### src/rtl/safety_island_fixture_pkg.sv
// rtl/safety_island_fixture_pkg.sv - shared types and default addresses for the safety island fixture
// Contents: boot mode enum, sequencer state enum, counter width, default register map.
package safety_island_fixture_pkg;

    typedef enum logic [1:0] {
        BOOT_INTERNAL  = 2'd0,
        BOOT_JTAG      = 2'd1,
        BOOT_PRELOADED = 2'd2
    } boot_mode_e;

    typedef enum logic [3:0] {
        ST_IDLE,
        ST_RESET,
        ST_TEST_WR,
        ST_TEST_RD,
        ST_LOAD,
        ST_SET_ENTRY,
        ST_FETCH_EN,
        ST_POLL_WAIT,
        ST_POLL_RD,
        ST_DONE
    } state_e;

    localparam int unsigned CNT_W = 16;

    localparam logic [31:0] DEF_TEST_ADDR    = 32'h0000_1000;
    localparam logic [31:0] DEF_TEST_DATA    = 32'hABBA_ABBA;
    localparam logic [31:0] DEF_BOOTADDR_REG = 32'h0020_0000;
    localparam logic [31:0] DEF_FETCHEN_REG  = 32'h0020_0004;
    localparam logic [31:0] DEF_EOC_REG      = 32'h0020_0008;

endpackage

### src/rtl/safety_island_fixture_bus_master.sv
// rtl/safety_island_fixture_bus_master.sv - single-outstanding req/gnt/rvalid bus master
// Ports: clk_i/rst_i; start_i/we_i/addr_i/wdata_i issue a transfer when busy_o is low;
// done_o pulses with rdata_o on the response; bus_* is the OBI-like island port.
module safety_island_fixture_bus_master
    import safety_island_fixture_pkg::*;
(
    input  logic        clk_i,
    input  logic        rst_i,
    input  logic        start_i,
    input  logic        we_i,
    input  logic [31:0] addr_i,
    input  logic [31:0] wdata_i,
    output logic        busy_o,
    output logic        done_o,
    output logic [31:0] rdata_o,
    output logic        bus_req_o,
    input  logic        bus_gnt_i,
    output logic        bus_we_o,
    output logic [31:0] bus_addr_o,
    output logic [31:0] bus_wdata_o,
    input  logic        bus_rvalid_i,
    input  logic [31:0] bus_rdata_i
);

    logic        req_q, req_d;
    logic        wait_q, wait_d;
    logic        we_q, we_d;
    logic [31:0] addr_q, addr_d;
    logic [31:0] wdata_q, wdata_d;

    always_comb begin
        req_d   = req_q;
        wait_d  = wait_q;
        we_d    = we_q;
        addr_d  = addr_q;
        wdata_d = wdata_q;
        if (req_q) begin
            // address phase: hold everything until granted
            if (bus_gnt_i) begin
                req_d  = 1'b0;
                wait_d = 1'b1;
            end
        end else if (wait_q) begin
            if (bus_rvalid_i) begin
                wait_d = 1'b0;
            end
        end else if (start_i) begin
            req_d   = 1'b1;
            we_d    = we_i;
            addr_d  = addr_i;
            wdata_d = wdata_i;
        end
    end

    always_ff @(posedge clk_i) begin
        if (rst_i) begin
            req_q   <= 1'b0;
            wait_q  <= 1'b0;
            we_q    <= 1'b0;
            addr_q  <= 32'h0;
            wdata_q <= 32'h0;
        end else begin
            req_q   <= req_d;
            wait_q  <= wait_d;
            we_q    <= we_d;
            addr_q  <= addr_d;
            wdata_q <= wdata_d;
        end
    end

    // a response with nothing outstanding never reaches done_o
    assign busy_o      = req_q | wait_q;
    assign done_o      = wait_q & bus_rvalid_i;
    assign rdata_o     = bus_rdata_i;
    assign bus_req_o   = req_q;
    assign bus_we_o    = we_q;
    assign bus_addr_o  = addr_q;
    assign bus_wdata_o = wdata_q;

endmodule

### src/rtl/safety_island_fixture.sv
// rtl/safety_island_fixture.sv - boot/test sequencer driving the safety island
// Ports: start_i/boot_mode_i/entry_i start a run; img_* streams the program image;
// boot_mode_o/island_rst_o and bus_* drive the island; busy_o/done_o/test_fail_o/exit_* report.
module safety_island_fixture
    import safety_island_fixture_pkg::*;
#(
    parameter logic [31:0] TEST_ADDR     = DEF_TEST_ADDR,
    parameter logic [31:0] TEST_DATA     = DEF_TEST_DATA,
    parameter logic [31:0] BOOTADDR_REG  = DEF_BOOTADDR_REG,
    parameter logic [31:0] FETCHEN_REG   = DEF_FETCHEN_REG,
    parameter logic [31:0] EOC_REG       = DEF_EOC_REG,
    parameter int unsigned RST_CYCLES    = 16,
    parameter int unsigned POLL_INTERVAL = 64
) (
    input  logic        clk_i,
    input  logic        rst_i,
    input  logic        start_i,
    input  logic [1:0]  boot_mode_i,
    input  logic [31:0] entry_i,
    input  logic        img_valid_i,
    output logic        img_ready_o,
    input  logic [31:0] img_addr_i,
    input  logic [31:0] img_data_i,
    input  logic        img_last_i,
    output logic [1:0]  boot_mode_o,
    output logic        island_rst_o,
    output logic        bus_req_o,
    input  logic        bus_gnt_i,
    output logic        bus_we_o,
    output logic [31:0] bus_addr_o,
    output logic [31:0] bus_wdata_o,
    input  logic        bus_rvalid_i,
    input  logic [31:0] bus_rdata_i,
    output logic        busy_o,
    output logic        done_o,
    output logic        test_fail_o,
    output logic [31:0] exit_code_o,
    output logic        exit_status_o
);

    localparam logic [CNT_W-1:0] RST_LAST  = CNT_W'(RST_CYCLES - 1);
    localparam logic [CNT_W-1:0] POLL_LAST = CNT_W'(POLL_INTERVAL - 1);

    state_e             state_q, state_d;
    logic [CNT_W-1:0]   cnt_q, cnt_d;
    logic [1:0]         boot_mode_q, boot_mode_d;
    logic [31:0]        entry_q, entry_d;
    logic               island_rst_q, island_rst_d;
    logic               issued_q, issued_d;
    logic               last_q, last_d;
    logic               test_fail_q, test_fail_d;
    logic [31:0]        exit_code_q, exit_code_d;
    logic               exit_status_q, exit_status_d;

    logic               bm_start, bm_we, bm_busy, bm_done;
    logic [31:0]        bm_addr, bm_wdata, bm_rdata;

    assign img_ready_o = (state_q == ST_LOAD) && !bm_busy;

    always_comb begin
        state_d       = state_q;
        cnt_d         = cnt_q;
        boot_mode_d   = boot_mode_q;
        entry_d       = entry_q;
        island_rst_d  = island_rst_q;
        issued_d      = issued_q;
        last_d        = last_q;
        test_fail_d   = test_fail_q;
        exit_code_d   = exit_code_q;
        exit_status_d = exit_status_q;
        bm_start      = 1'b0;
        bm_we         = 1'b1;
        bm_addr       = TEST_ADDR;
        bm_wdata      = TEST_DATA;

        // fixed-target states fire one transfer on entry and advance on its response
        if (state_q inside {ST_TEST_WR, ST_TEST_RD, ST_SET_ENTRY, ST_FETCH_EN, ST_POLL_RD}) begin
            bm_start = !issued_q;
            issued_d = !bm_done;
        end

        case (state_q)
            ST_IDLE, ST_DONE: begin
                if (start_i) begin
                    boot_mode_d   = boot_mode_i;
                    entry_d       = entry_i;
                    test_fail_d   = 1'b0;
                    exit_code_d   = 32'h0;
                    exit_status_d = 1'b0;
                    island_rst_d  = 1'b1;
                    cnt_d         = '0;
                    issued_d      = 1'b0;
                    state_d       = ST_RESET;
                end
            end
            ST_RESET: begin
                if (cnt_q == RST_LAST) begin
                    island_rst_d = 1'b0;
                    state_d      = ST_TEST_WR;
                end else begin
                    cnt_d = cnt_q + 1'b1;
                end
            end
            ST_TEST_WR: begin
                if (bm_done) state_d = ST_TEST_RD;
            end
            ST_TEST_RD: begin
                bm_we = 1'b0;
                if (bm_done) begin
                    if (bm_rdata != TEST_DATA) test_fail_d = 1'b1;
                    state_d = ST_LOAD;
                end
            end
            ST_LOAD: begin
                bm_addr  = img_addr_i;
                bm_wdata = img_data_i;
                bm_start = img_valid_i && img_ready_o;
                if (bm_start) last_d = img_last_i;
                if (bm_done && last_q) state_d = ST_SET_ENTRY;
            end
            ST_SET_ENTRY: begin
                bm_addr  = BOOTADDR_REG;
                bm_wdata = entry_q;
                if (bm_done) state_d = ST_FETCH_EN;
            end
            ST_FETCH_EN: begin
                bm_addr  = FETCHEN_REG;
                bm_wdata = 32'h1;
                if (bm_done) begin
                    cnt_d   = '0;
                    state_d = ST_POLL_WAIT;
                end
            end
            ST_POLL_WAIT: begin
                if (cnt_q == POLL_LAST) begin
                    cnt_d   = '0;
                    state_d = ST_POLL_RD;
                end else begin
                    cnt_d = cnt_q + 1'b1;
                end
            end
            ST_POLL_RD: begin
                bm_we   = 1'b0;
                bm_addr = EOC_REG;
                if (bm_done) begin
                    if (bm_rdata[31]) begin
                        exit_code_d   = {1'b0, bm_rdata[30:0]};
                        exit_status_d = (bm_rdata[30:0] == 31'h0);
                        state_d       = ST_DONE;
                    end else begin
                        cnt_d   = '0;
                        state_d = ST_POLL_WAIT;
                    end
                end
            end
            default: state_d = ST_IDLE;
        endcase
    end

    always_ff @(posedge clk_i) begin
        if (rst_i) begin
            state_q       <= ST_IDLE;
            cnt_q         <= '0;
            boot_mode_q   <= 2'b00;
            entry_q       <= 32'h0;
            island_rst_q  <= 1'b1;
            issued_q      <= 1'b0;
            last_q        <= 1'b0;
            test_fail_q   <= 1'b0;
            exit_code_q   <= 32'h0;
            exit_status_q <= 1'b0;
        end else begin
            state_q       <= state_d;
            cnt_q         <= cnt_d;
            boot_mode_q   <= boot_mode_d;
            entry_q       <= entry_d;
            island_rst_q  <= island_rst_d;
            issued_q      <= issued_d;
            last_q        <= last_d;
            test_fail_q   <= test_fail_d;
            exit_code_q   <= exit_code_d;
            exit_status_q <= exit_status_d;
        end
    end

    safety_island_fixture_bus_master u_bus_master (
        .clk_i        (clk_i),
        .rst_i        (rst_i),
        .start_i      (bm_start),
        .we_i         (bm_we),
        .addr_i       (bm_addr),
        .wdata_i      (bm_wdata),
        .busy_o       (bm_busy),
        .done_o       (bm_done),
        .rdata_o      (bm_rdata),
        .bus_req_o    (bus_req_o),
        .bus_gnt_i    (bus_gnt_i),
        .bus_we_o     (bus_we_o),
        .bus_addr_o   (bus_addr_o),
        .bus_wdata_o  (bus_wdata_o),
        .bus_rvalid_i (bus_rvalid_i),
        .bus_rdata_i  (bus_rdata_i)
    );

    assign boot_mode_o   = boot_mode_q;
    assign island_rst_o  = island_rst_q;
    assign busy_o        = (state_q != ST_IDLE) && (state_q != ST_DONE);
    assign done_o        = (state_q == ST_DONE);
    assign test_fail_o   = test_fail_q;
    assign exit_code_o   = exit_code_q;
    assign exit_status_o = exit_status_q;

endmodule

### config.mk
export PLATFORM = ihp-sg13g2
export DESIGN_NAME = safety_island_fixture
export DESIGN_NICKNAME = d
export VERILOG_FILES = /design/src/rtl/safety_island_fixture_pkg.sv /design/src/rtl/safety_island_fixture_bus_master.sv /design/src/rtl/safety_island_fixture.sv
export SDC_FILE = /design/constraint.sdc
export NUM_CORES = 1
export LEC_CHECK = 0
export ABC_AREA = 0
export CORE_MARGIN = 25
export CORE_UTILIZATION = 25
export CTS_CLUSTER_DIAMETER = 50
export CTS_CLUSTER_SIZE = 5
export DETAILED_ROUTE_END_ITERATION = 8
export DONT_BUFFER_PORTS = 1
export SLEW_MARGIN = 0
export SYNTH_ARGS = -nofsm -noshare
export SYNTH_HDL_FRONTEND = slang
export SYNTH_HIERARCHICAL = 1
export SYNTH_SLANG_ARGS = --single-unit
### constraint.sdc
create_clock -name clk_i -period 1.3 [get_ports clk_i]
set_input_delay 0.195 -clock clk_i [delete_from_list [all_inputs] [get_ports clk_i]]
set_output_delay 0.195 -clock clk_i [all_outputs]
set_load 0.01 [all_outputs]
==> results of run 1 <==
-- kinds of logic (layout without fill, tap and decap cells) --
| kind of cell | Yosys count | after routing | synth area share (%) |
|---|---|---|---|
| XOR/XNOR | 13 | 13 | 1.255 |
| AND/OR/NAND/NOR | 386 | 386 | 21.99 |
| other | 3 | 165 | 0.1448 |
| buffers and inverters | 152 | 407 | 7.616 |
| flip-flops | 157 | 157 | 51.16 |
| AO/OA/AOI/OAI | 290 | 290 | 17.83 |
-- where the power goes --
group          switching [mW]  internal (mW)
combinational            3.82           3.98
clock                    1.67           3.66
sequential              0.411           7.45
total                    5.90           15.1
-- registers in the layout, summed over array words and instances (netlist names) --
name and cells:
island_rst_o 1, test_fail_o 1, u_bus_master/bus_addr_o 32, u_bus_master/bus_wdata_o 32, boot_mode_o 2, issued_q 1, u_bus_master/bus_req_o 1, last_q 1
exit_code_o 31, state_q 4, exit_status_o 1, u_bus_master/wait_q 1, entry_q 32, u_bus_master/bus_we_o 1, cnt_q 16
-- worst min-delay path by stage --
| stage | startpoint | to | slack [ns] |
|---|---|---|---|
| 2_1_floorplan | entry_q[0] | entry_q[0] | 0.28 |
| 3_3_place_gp | entry_q[13] | entry_q[13] | 0.29 |
| 3_5_place_dp | entry_q[11] | entry_q[11] | 0.29 |
| 4_1_cts | rst_i | boot_mode_o[0] | -0.10 |
| 5_1_grt | rst_i | boot_mode_o[0] | -0.09 |
| 6_report | rst_i | boot_mode_o[0] | -0.12 |
-- cell type report --
type	count	area [µm²]
fill	3715	37550
sequential	157	7704
multi-input combinational	689	6454
timing repair buffer	328	4536
clock buffer	49	1504
tie	158	1147
inverter	27	156.0
antenna	7	38.10
clock inverter	3	16.33
-- layer usage --
layer | up-vias | wire length [µm] | global-route usage, %
Metal3 | 349 | 20630 | 10.83
Metal2 | 3955 | 23730 | 16.47
Metal5 | - | 258 | 0.1283
Metal4 | 14 | 2241 | 0.1938
Metal1 | 4221 | - | -
-- cell usage in the layout, fill, tap and decap left out, drive strengths merged, types with 16 or more instances in the layout --
cell type,netlist,layout
dfrbpq,157,157
nor2,54,54
nand2,117,117
and2,37,37
nor4,19,19
dlygate4sd3,0,102
nand3,109,109
nand4,16,16
o21ai,103,103
tiehi,2,157
a21oi,167,167
inv,27,30
buf,125,275
-- per-stage QoR --
step                worst slack (ns)  hold WS, ns  cell area [µm²]
global placement             -0.1421       0.2887            16940
detailed placement           -0.1638       0.2918            16940
CTS                         -0.04374      -0.1010            20650
finish                       -0.1315      -0.1172            21560
floorplan                   -0.01768       0.2776            16350
global route                 -0.2133     -0.09347            21520
-- timing repair --
item / in CTS / in global routing
setup buffers: 17 / 23
gates cloned: 0 / 0
gates resized for setup: 61 / 111
pin swaps: 36 / 87
endpoints found under the setup margin: 142 / 155
endpoints found under the hold margin: 124 / 26
==> results list, run 1 <==
- The via count of the first global-routing pass was 8266.
- Maximum clock frequency: 698.6 MHz
- Final HPWL from detailed placement: 34590 µm
* End of the critical path: u_bus_master/bus_addr_o[30]
* Clock period minus final worst setup slack: around 1.4 ns
- Area growth from synthesis to layout: 43.37%
* Run status: finished, violations left
- Setup violations remaining at the end of the flow were counted as 104.
* Inserted Clock Buffers: 49
- The net count of the finished layout is roughly 1500.
- The slowest stage of the critical path is the sg13g2_dfrbpq_2 cell.
* Leading post-synthesis cells by instance count: sg13g2_a21oi_1 (167), sg13g2_dfrbpq_1 (157), sg13g2_nand2_1 (117), sg13g2_nand3_1 (109), sg13g2_o21ai_1 (103)
- The die covers 87160 µm².
* Worst min-delay path category: in -> reg
- Clock Skew: about 0.0094 ns
* Kind of launch point of the worst setup path: flip-flop
* Leading area contributor after synthesis: sg13g2_dfrbpq_1
- Max_slew headroom: 90.76%
* Clock root buffer: sg13g2_buf_8
* Final non-filler cell total: 1418
- Ranking of synthesized cells by area: sg13g2_dfrbpq_1 (51%), sg13g2_a21oi_1 (10%), sg13g2_nand3_1 (6.6%)
- Port bufs: 0
* Effective utilization at floorplan: 25.44%
- Power spread over the standard cell area amounts to 974.1 nW/µm².
- For the final routed database, the setup TNS stands at -5.177 ns.
- In this design, the stage delay of the slowest critical-path cell is 0.20 ns.
- Chip height: 295.2 µm
- Cells fill 36.47% of the core in the end.
- The first global-routing pass estimated 65820 µm of wire.
- Data on the critical path is required at its endpoint by 1.54 ns.
- Count of boundary I/O pins: 243
- Final routed DRC violation total: 0
- Entering global routing, the biggest net connects 148 pins.
- For flop-to-flop paths, the worst setup slack is -0.13 ns.
- WP depth: 11
- Dividing the detail-routed via count by the number of cells gives roughly 6.
* Clk buf depth: 3
- Along the worst hold path, the cell count comes to 1.
- Global routing consumed, over all layers together, 6.764% of the routing resources.
- In this run the worst path has a maximum fanout of 8.
- The first detailed-routing pass ran for 4 iterations.
* Netlist cell types: 31
- Detail Route Antenna Nets: 0
- Counting every instance in the synthesized netlist gives around 1000.
* Total chip power: 21.00 mW
* Cell leakage power: 2504 nW
- Category of the most critical setup path: reg -> reg
* Total of hold buffers inserted after clock tree synthesis: about 100
- TritonCTS built the clock tree.
- Number of antenna violations at the first check in global routing: 0
- The post-route netlist has 15.52% of its cells at a drive strength greater than 1.
- STA classifies the critical path endpoint as a flip-flop.
* Number of warnings issued by yosys: 4
- The core region is 59110 µm².
* Failing checks: negative hold slack, max-fanout violations, negative setup slack
- The design received a total of 0 well taps at floorplan.
* Final worst hold slack: -0.1172 ns
- After global routing the overflow that remains totals 0.
* Via Count: roughly 8500
- Weighted congestion at the end of routability-driven global placement: 0.6199
- The most common cell in the synthesized netlist is sg13g2_a21oi_1.
- Max-cap check violation count: 0
- Post-placement cell count: 1225
* Netlist area before placement: about 15000 µm²
* Capture point of the worst reg-to-reg path: u_bus_master/bus_addr_o[30]
- Clock Latency Late Sink: roughly 0.38 ns
- The cell family contributing the most delay on the critical path is compound AO/OA/AOI/OAI gates.
- In this run the worst setup path begins at state_q[1].
- H-Tree Level Count: 5
* Area share of the largest cell type after synthesis: 51.16%
- Final setup margin: -0.1315 ns
- VDD sags by at most 10120 µV.
- For the pin with the worst max-slew slack, the measured transition is ~0.23 ns.
- RSZ-0062 raised after global routing: true
- Cell depth of the worst flop-to-flop path: 11
- In this run the core area contains 64 standard-cell rows.
- The final critical path takes up 110.1% of the cycle.
* Max-fanout violation count: 1
- For the worst setup path, the data arrival time is 1.67 ns.
- After clock tree synthesis, the clock-pin slew on the worst setup and hold paths is 0.03 ns.
- Wirelength per Cell: 33.05 µm
- The critical path contains buffers and inverters numbering 5 combined.
- After synthesis, flip-flops and latches occupy 51.16% of the total area.
- CTS saw 157 sinks.
* Cell chain of the critical path: buf_2, nor2_2, a22oi_1, and2_1, o21ai_1, buf_2, inv_4, buf_16, buf_16, o21ai_1, a21oi_1
- Final Slew Violations: 0
- In this run the critical register-to-register path is launched from state_q[1].
- Overall routed net length: 46860 µm
- Average cell area after synthesis: 15.02 µm²
* Die width: 295.2 µm
* Synthesized flop and latch total: 157
- Number of design-rule violations left by the first detailed-router iteration: roughly 770
- Endpoints failing hold: 143
* Most instantiated flip-flop cell in the synthesis netlist: sg13g2_dfrbpq_1
Power figures use the tool's default switching activity.
==> inputs of run 2 (changes only) <==
--- a/config.mk
+++ b/config.mk
@@ -6,7 +6,7 @@
 export NUM_CORES = 1
 export LEC_CHECK = 0
 export ABC_AREA = 0
-export CORE_MARGIN = 25
+export CORE_MARGIN = 20
 export CORE_UTILIZATION = 25
 export CTS_CLUSTER_DIAMETER = 50
 export CTS_CLUSTER_SIZE = 5
==> results list, run 2 (same netlist as run 1, synthesis figures left out) <==
* Count of boundary I/O pins: 243 (unchanged)
- The count of endpoints failing hold in the final timing report is 100 (-30%).
- Ratio of total power to cell area: 996.8 nW/µm² (+2.3%)
- The cell sitting at the root of the clock tree is a sg13g2_buf_8.
- Slew at the pin with the worst max-slew slack: 0.2072 ns (-0.02446 ns)
- Diodes inserted: 0 (-7)
* Worst-path cell with the longest stage delay: sg13g2_dfrbpq_2
- The max-slew headroom at the worst pin was 91.74% (+0.98 points).
- Worst EP arrival: 1.68 ns (about the same)
- The sum of routed wire segments on Metal2 is 22780 µm (-4.0%).
- The final-report max-slew violation count was 0 (unchanged).
* Sequential group share of total power: 35.7% (-1.8 points)
- Max-fanout violation count: 2 (+1)
- Via Count: 8585 (+0.54%)
- Final instance area: 22020 µm² (+2.2%)
- The clock buffer count from CTS was 49 (unchanged).
* Data required, critical path: 1.56 ns (+0.02 ns)
* Sw Pwr: 6.138 mW (+4.0%)
- The worst-case reg-to-reg path depth was 11 (unchanged).
* Cell leakage power: 2502 nW (about the same)
- TritonCTS clock tree: built
- The path with the worst hold slack has its endpoint at entry_q[31].
- Detail Route Antenna Nets: 0 (unchanged)
- Average vias per placed instance: 6.046 (+0.40%)
- The half-perimeter wire length after detailed placement was 33020 µm (-4.6%).
- The max capacitance violation total is 0 (unchanged).
- The total of endpoints with negative setup slack in the final report was 78 (-25%).
- Port bufs: 0 (unchanged)
- Source of the worst register-to-register timing path: state_q[0]
* Category of the most critical setup path: reg -> reg
- The final worst clock skew was 0.02197 ns (+0.01254 ns).
- Effective utilization at floorplan: 25.39% (-0.050 points)
* Chip height: 285.2 µm (-3.4%)
* H-Tree Level Count: 5 (unchanged)
- The latest clock arrival within the worst-skew pair is 0.39 ns (about the same).
- Standard-cell row count: 64 (unchanged)
* Most common cell after layout, fill and taps aside: sg13g2_a21oi_1
- The clock-pin transition on the worst setup and hold timing paths is 0.03 ns (about the same).
* Number of design-rule violations left by the first detailed-router iteration: 558 (-28%)
- Placeable core area: 59220 µm² (+0.20%)
* Number of sinks driven by the clock tree: 157 (unchanged)
- The wire length of the first global-routing pass came to 63860 µm (-3.0%).
* Overall fraction of global-route tracks in use: 7.020% (+0.26 points)
- Overall routed net length: 44880 µm (-4.2%)
- Maximum number of pins on one net before global-route repair: 148 (unchanged)
- Clk buf depth: 3 (unchanged)
- Startpoint of the lowest-slack hold path: rst_i
* Clock period minus final worst setup slack: 1.418 ns (-0.01343 ns)
* Worst min-delay path category: in -> reg
- Initial DRT Pass Iterations: 5 (+1)
* Count of fill cells added during filler insertion: 3660 (-1.5%)
- VDD IR max: 25810 µV (+160%)
- Total chip power: 21.95 mW (+4.5%)
- Weighted congestion at the end of routability-driven global placement: 0.5986 (-3.4%)
- Combinational Power Share: 39.8% (+2.6 points)
- The maximum single-stage delay on the critical path is 0.22 ns (+0.02 ns).
- The worst hold path cell count is 1 (unchanged).
- Kind of launch point of the worst setup path: flip-flop
- The Metal3 layer wire length in the routed design came to 19470 µm (-5.6%).
* Total congestion overflow after global routing: 0 (unchanged)
- Reg2Reg Setup Slack: -0.12 ns (about the same)
- Share of post-route cells with drive strength above 1: 16.69% (+1.2 points)
* Relative contribution of the clock network to total power: 24.5% (-0.9 points)
- The via count of the first global-routing pass is 8294 (+0.34%).
- The final reports fail on negative hold slack, max-fanout violations, negative setup slack.
- CP endpoint kind: flip-flop
- Placed inst area: 17020 µm² (+0.42%)
* Maximum fanout encountered on the critical timing path: 6 (-2)
- Area growth from synthesis to layout: 46.46%
* Maximum clock frequency: 705.2 MHz (+0.95%)
- In this design, the largest share of critical-path delay is due to compound AO/OA/AOI/OAI gates.
- Count of nets after finishing: 1556 (+0.58%)
* Die width: 285.2 µm (-3.4%)
- Commonest cells after routing, fill and taps aside: sg13g2_a21oi_1 (163), sg13g2_tiehi (157), sg13g2_dfrbpq_1 (153), sg13g2_buf_1 (112), sg13g2_nand3_1 (109)
- The average detailed-routed wire length per instance was 31.60 µm (-4.4%).
- Setup repair after global routing could not meet its margin everywhere.
* Die area: 81350 µm² (-6.7%)
- The minimum setup slack in the final design was -0.1181 ns (+0.01343 ns).
* Final worst hold slack: -0.1001 ns (+0.01711 ns)
- The number of standard cells in the final layout excluding fillers is 1420 (+0.14%).
- Run status: finished, violations left
- The cell count along the critical path came to 11 (unchanged).
- The final critical-path share of the clock period came to 109.1% (-1.0 points).
- Switching power as a share of total power: 27.97% (-0.14 points)
- The initial antenna violation count came to 0 (unchanged).
- The cell-internal power is 15.81 mW (+4.7%).
- Crit path buf inv count: 5 (unchanged)
- Routed length on Metal4: 2540 µm (+13%)
- Walking the worst path, the cells encountered are nor2_1, a22oi_1, and2_1, o21ai_1, buf_2, inv_4, buf_8, buf_8, buf_16, o21ai_1, a21oi_1.
- Final routed DRC violation total: 0 (unchanged)
* Capture point of the worst reg-to-reg path: u_bus_master/bus_addr_o[3]
* Post-placement cell count: 1219 (-0.49%)
- The number of tapcells is 0 (unchanged).
==> run 2: metal layers <==
layer   up-vias  track usage, %  share of wire [%]
Metal1     4240               -                  -
Metal2     3972           16.89                 51
Metal3      362           11.13                 43
Metal4       11          0.7285                5.7
Metal5        -               0               0.17
==> run 2: metrics by stage <==
| stage | util (%) | worst slack [ns] | setup TNS, ns |
|---|---|---|---|
| global placement | 28.71 | -0.08334 | -4.963 |
| finish | 37.18 | -0.1181 | -3.540 |
| CTS | 35.06 | -0.06335 | -1.507 |
| floorplan | - | -0.01768 | -0.7891 |
| detailed placement | 28.73 | -0.2748 | -12.51 |
| global route | 37.18 | -0.2240 | -16.85 |
==> run 2: final cells by class <==
class	count	area (µm²)	share of cell area [%]
flip-flops and latches	157	7699	34.96
multi-input cells	689	6481	29.43
repair buffers	337	5006	22.73
clock buffers	49	1504	6.831
tie cells	158	1147	5.208
inverters	27	166.9	0.7581
clock inverters	3	16.33	0.07416
==> run 2: timing repair <==
action / CTS / global route
hold buffers: 94 / 11
setup buffers: 20 / 33
setup endpoints to repair: 152 / 156
endpoints found under the hold margin: 129 / 46
pin swaps: 37 / 122
gates resized for setup: 82 / 116
==> run 2: worst max-delay path by stage <==
stage	to	from
after floorplan	u_bus_master/bus_addr_o[10]	state_q[1]
after global placement	entry_q[7]	state_q[3]
after detailed placement	u_bus_master/bus_wdata_o[31]	state_q[3]
after CTS	u_bus_master/bus_wdata_o[19]	state_q[2]
after global routing	u_bus_master/bus_wdata_o[24]	state_q[2]
final	u_bus_master/bus_addr_o[3]	state_q[0]
==> run 2: power by group through the flow <==
stage	sequential (mW)	combinational (mW)	clock (mW)
4_1_cts	7.84	6.89	5.47
6_report	7.84	8.74	5.37
2_1_floorplan	7.73	3.69	0
3_5_place_dp	7.89	5.66	0
5_1_grt	7.89	9.35	5.73
3_3_place_gp	7.88	5.55	0
==> run 2: worst reg2reg max path: stages (launching register included) <==
cell	delay (ns)
sg13g2_dfrbpq_2	0.22
sg13g2_nor2_1	0.12
sg13g2_a22oi_1	0.11
sg13g2_and2_1	0.11
sg13g2_o21ai_1	0.13
sg13g2_buf_2	0.12
sg13g2_inv_4	0.05
sg13g2_buf_8	0.09
sg13g2_buf_8	0.08
sg13g2_buf_16	0.07
sg13g2_o21ai_1	0.12
sg13g2_a21oi_1	0.09
==> inputs of run 3 (changes only) <==
--- a/config.mk
+++ b/config.mk
@@ -12,6 +12,8 @@
 export CTS_CLUSTER_SIZE = 5
 export DETAILED_ROUTE_END_ITERATION = 8
 export DONT_BUFFER_PORTS = 1
+export REMOVE_ABC_BUFFERS = 1
+export SKIP_CTS_REPAIR_TIMING = 1
 export SLEW_MARGIN = 0
 export SYNTH_ARGS = -nofsm -noshare
 export SYNTH_HDL_FRONTEND = slang
==> results list, run 3 (same netlist as run 1, synthesis figures left out) <==
* Total congestion overflow after global routing: 0 (unchanged)
- Run status: finished, violations left
* Ratio of total power to cell area: 1011 nW/µm² (+1.5%)
- The number of remaining DRC errors was 0 (unchanged).
* RSZ-0062 raised after global routing: true
- Maximum number of pins on one net before global-route repair: 148 (unchanged)
* Number of sinks driven by the clock tree: 157 (unchanged)
- The number of standard cells in the final layout excluding fillers was 1368 (-3.7%).
- The largest buffer count on any clock path was 3 (unchanged).
* Maximum clock frequency: 715.2 MHz (+1.4%)
* Average vias per placed instance: 6.069 (+0.39%)
* Die area: 81350 µm² (unchanged)
* Commonest cells after routing, fill and taps aside: sg13g2_tiehi (157), sg13g2_dfrbpq_1 (152), sg13g2_a21oi_1 (147), sg13g2_nand3_1 (109), sg13g2_o21ai_1 (103)
* Crit path buf inv count: 4 (-1)
* Weighted congestion at the end of routability-driven global placement: 0.5960 (-0.43%)
- Cell seen most often among critical-path stages: sg13g2_buf_8
* Overall routed net length: 44550 µm (-0.74%)
- The critical path is of the reg -> reg type.
* Clock period minus final worst setup slack: 1.398 ns (-0.01988 ns)
- Clock Skew: 0.007632 ns (-0.01434 ns)
- In this run the worst hold path is classified as in -> reg.
* Count of nets after finishing: 1501 (-3.5%)
* Max-cap check violation count: 0 (unchanged)
* Wirelength per Cell: 32.56 µm (+3.0%)
* Number of antenna violations at the first check in global routing: 0 (unchanged)
- Overall fraction of global-route tracks in use: 6.526% (-0.49 points)
- The max-fanout violation count is 1 (-1).
- Final HPWL from detailed placement: 32100 µm (-2.8%)
- The largest vdd supply drop came to 18000 µV (-30%).
* Inserted Clock Buffers: 49 (unchanged)
- Worst EP arrival: 1.64 ns (-0.04 ns)
* Standard-cell row count: 64 (unchanged)
* TritonCTS clock tree: built
* Final Slew Violations: 0 (unchanged)
* Worst-path cell with the longest stage delay: sg13g2_dfrbpq_2
* Final setup violation count: 133 (+71%)
- Clock Pin Slew Worst Setup and Hold Paths: 0.03 ns (about the same)
- Effective utilization at floorplan: 25.39% (unchanged)
- CP endpoint kind: flip-flop
- The worst-case hold slack was -0.1163 ns (-0.01615 ns).
- The number of placed I/O pins is 243 (unchanged).
- The total number of vias is 8303 (-3.3%).
- The maximum single-stage delay on the critical path came to 0.19 ns (-0.03 ns).
- The wire length of the first global-routing pass came to 59030 µm (-7.6%).
- Share of post-route cells with drive strength above 1: 19.56% (+2.9 points)
- The standard cell core area came to 59220 µm² (unchanged).
- The measured slew at the worst slew-check pin came to 0.2398 ns (+0.03259 ns).
* Number of tap cells added at floorplan: 0 (unchanged)
- The worst setup path is launched from a flip-flop.
* Initial DRT Pass Iterations: 5 (unchanged)
* Final setup margin: -0.09818 ns (+0.01988 ns)
- Maximum fanout encountered on the critical timing path: 8 (+2)
- Die width: 285.2 µm (unchanged)
* H-Tree Level Count: 5 (unchanged)
- Cell leakage power: 2521 nW (+0.76%)
* Failing checks: negative hold slack, max-fanout violations, negative setup slack
* Most common cell after layout, fill and taps aside: sg13g2_tiehi
- The via count of the first global-routing pass came to 7673 (-7.5%).
- The final critical-path share of the clock period came to 107.6% (-1.5 points).
- The die boundary height is 285.2 µm (unchanged).
* Area growth from synthesis to layout: 43.49%
* Clock Latency Late Sink: 0.37 ns (-0.02 ns)
* Endpoints failing hold: 139 (+39%)
* Max_slew headroom: 90.44% (-1.3 points)
- The violation count after the first detailed-routing iteration is 708 (+27%).
- The tree is rooted in a sg13g2_buf_8.
- Post-placement cell count: 1218 (-0.082%)
- Data required, critical path: 1.54 ns (-0.02 ns)
- The worst slack at placement came to -0.2519 ns (+0.02289 ns).
- Dominant delay contributor by cell family on the critical path: buffers and inverters
- The remaining antenna violation count was 0 (unchanged).
- The total of buffers placed on input and output ports is 0 (unchanged).
* Cell chain of the critical path: buf_8, nor2_1, a22oi_1, and2_1, o21ai_1, buf_8, buf_16, buf_8, nand3_1, a21oi_1
run 3: changes by cell type in the layout (fill, tap and decap cells not counted), moves of 7 or more:
| cell | before | now |
|---|---|---|
| sg13g2_a21oi_1 | 163 | 147 |
| sg13g2_a21oi_2 | 4 | 20 |
| sg13g2_buf_1 | 112 | 89 |
| sg13g2_buf_8 | 84 | 91 |
| sg13g2_dlygate4sd3_1 | 104 | 70 |
| sg13g2_nand2_1 | 96 | 87 |
| sg13g2_nand2_2 | 21 | 30 |
run 3: final timing paths:
check	from	to	slack [ns]	cells past startpoint
max reg2reg	state_q[0]	u_bus_master/bus_addr_o[9]	-0.1	10
min reg2reg	entry_q[29]	entry_q[29]	0.30	2
max	state_q[0]	u_bus_master/bus_addr_o[9]	-0.1	10
min	rst_i	u_bus_master/bus_wdata_o[11]	-0.12	1
run 3: power breakdown:
group	switching [mW]	total [mW]	internal, mW
clock	1.75	5.41	3.66
sequential	0.372	7.82	7.45
combinational	4.03	8.58	4.55
total	6.15	21.8	15.7
run 3: metal layers:
layer   track usage, %  vias up  wire [µm]
Metal5               0        -          8
Metal4          0.1383        4       1872
Metal3           11.32      308      20540
Metal2           15.01     3861      22130
Metal1               -     4130          -
run 3: cell type report:
type / count / area, µm²
Antenna cell: 3 / 16.33
Clock buffer: 49 / 1504
Clock inverter: 3 / 16.33
Fill cell: 3693 / 37650
Inverter: 27 / 168.7
Multi-Input combinational cell: 689 / 6597
Sequential cell: 157 / 7700
Tie cell: 158 / 1147
Timing Repair Buffer: 282 / 4424
run 3: per-stage QoR:
step | hold WS [ns] | utilization (%) | power [mW] | cell area (µm²) | setup TNS, ns
finish | -0.1163 | 36.43 | 21.82 | 21570 | -5.415
global route | -0.1080 | 36.40 | 22.81 | 21560 | -18.10
detailed placement | 0.2927 | 28.84 | 13.67 | 17080 | -22.73
floorplan | 0.2477 | - | 10.52 | 15160 | -285.28
global placement | 0.2882 | 28.84 | 13.59 | 17080 | -17.36
CTS | -0.1049 | 31.41 | 19.13 | 18600 | -24.11
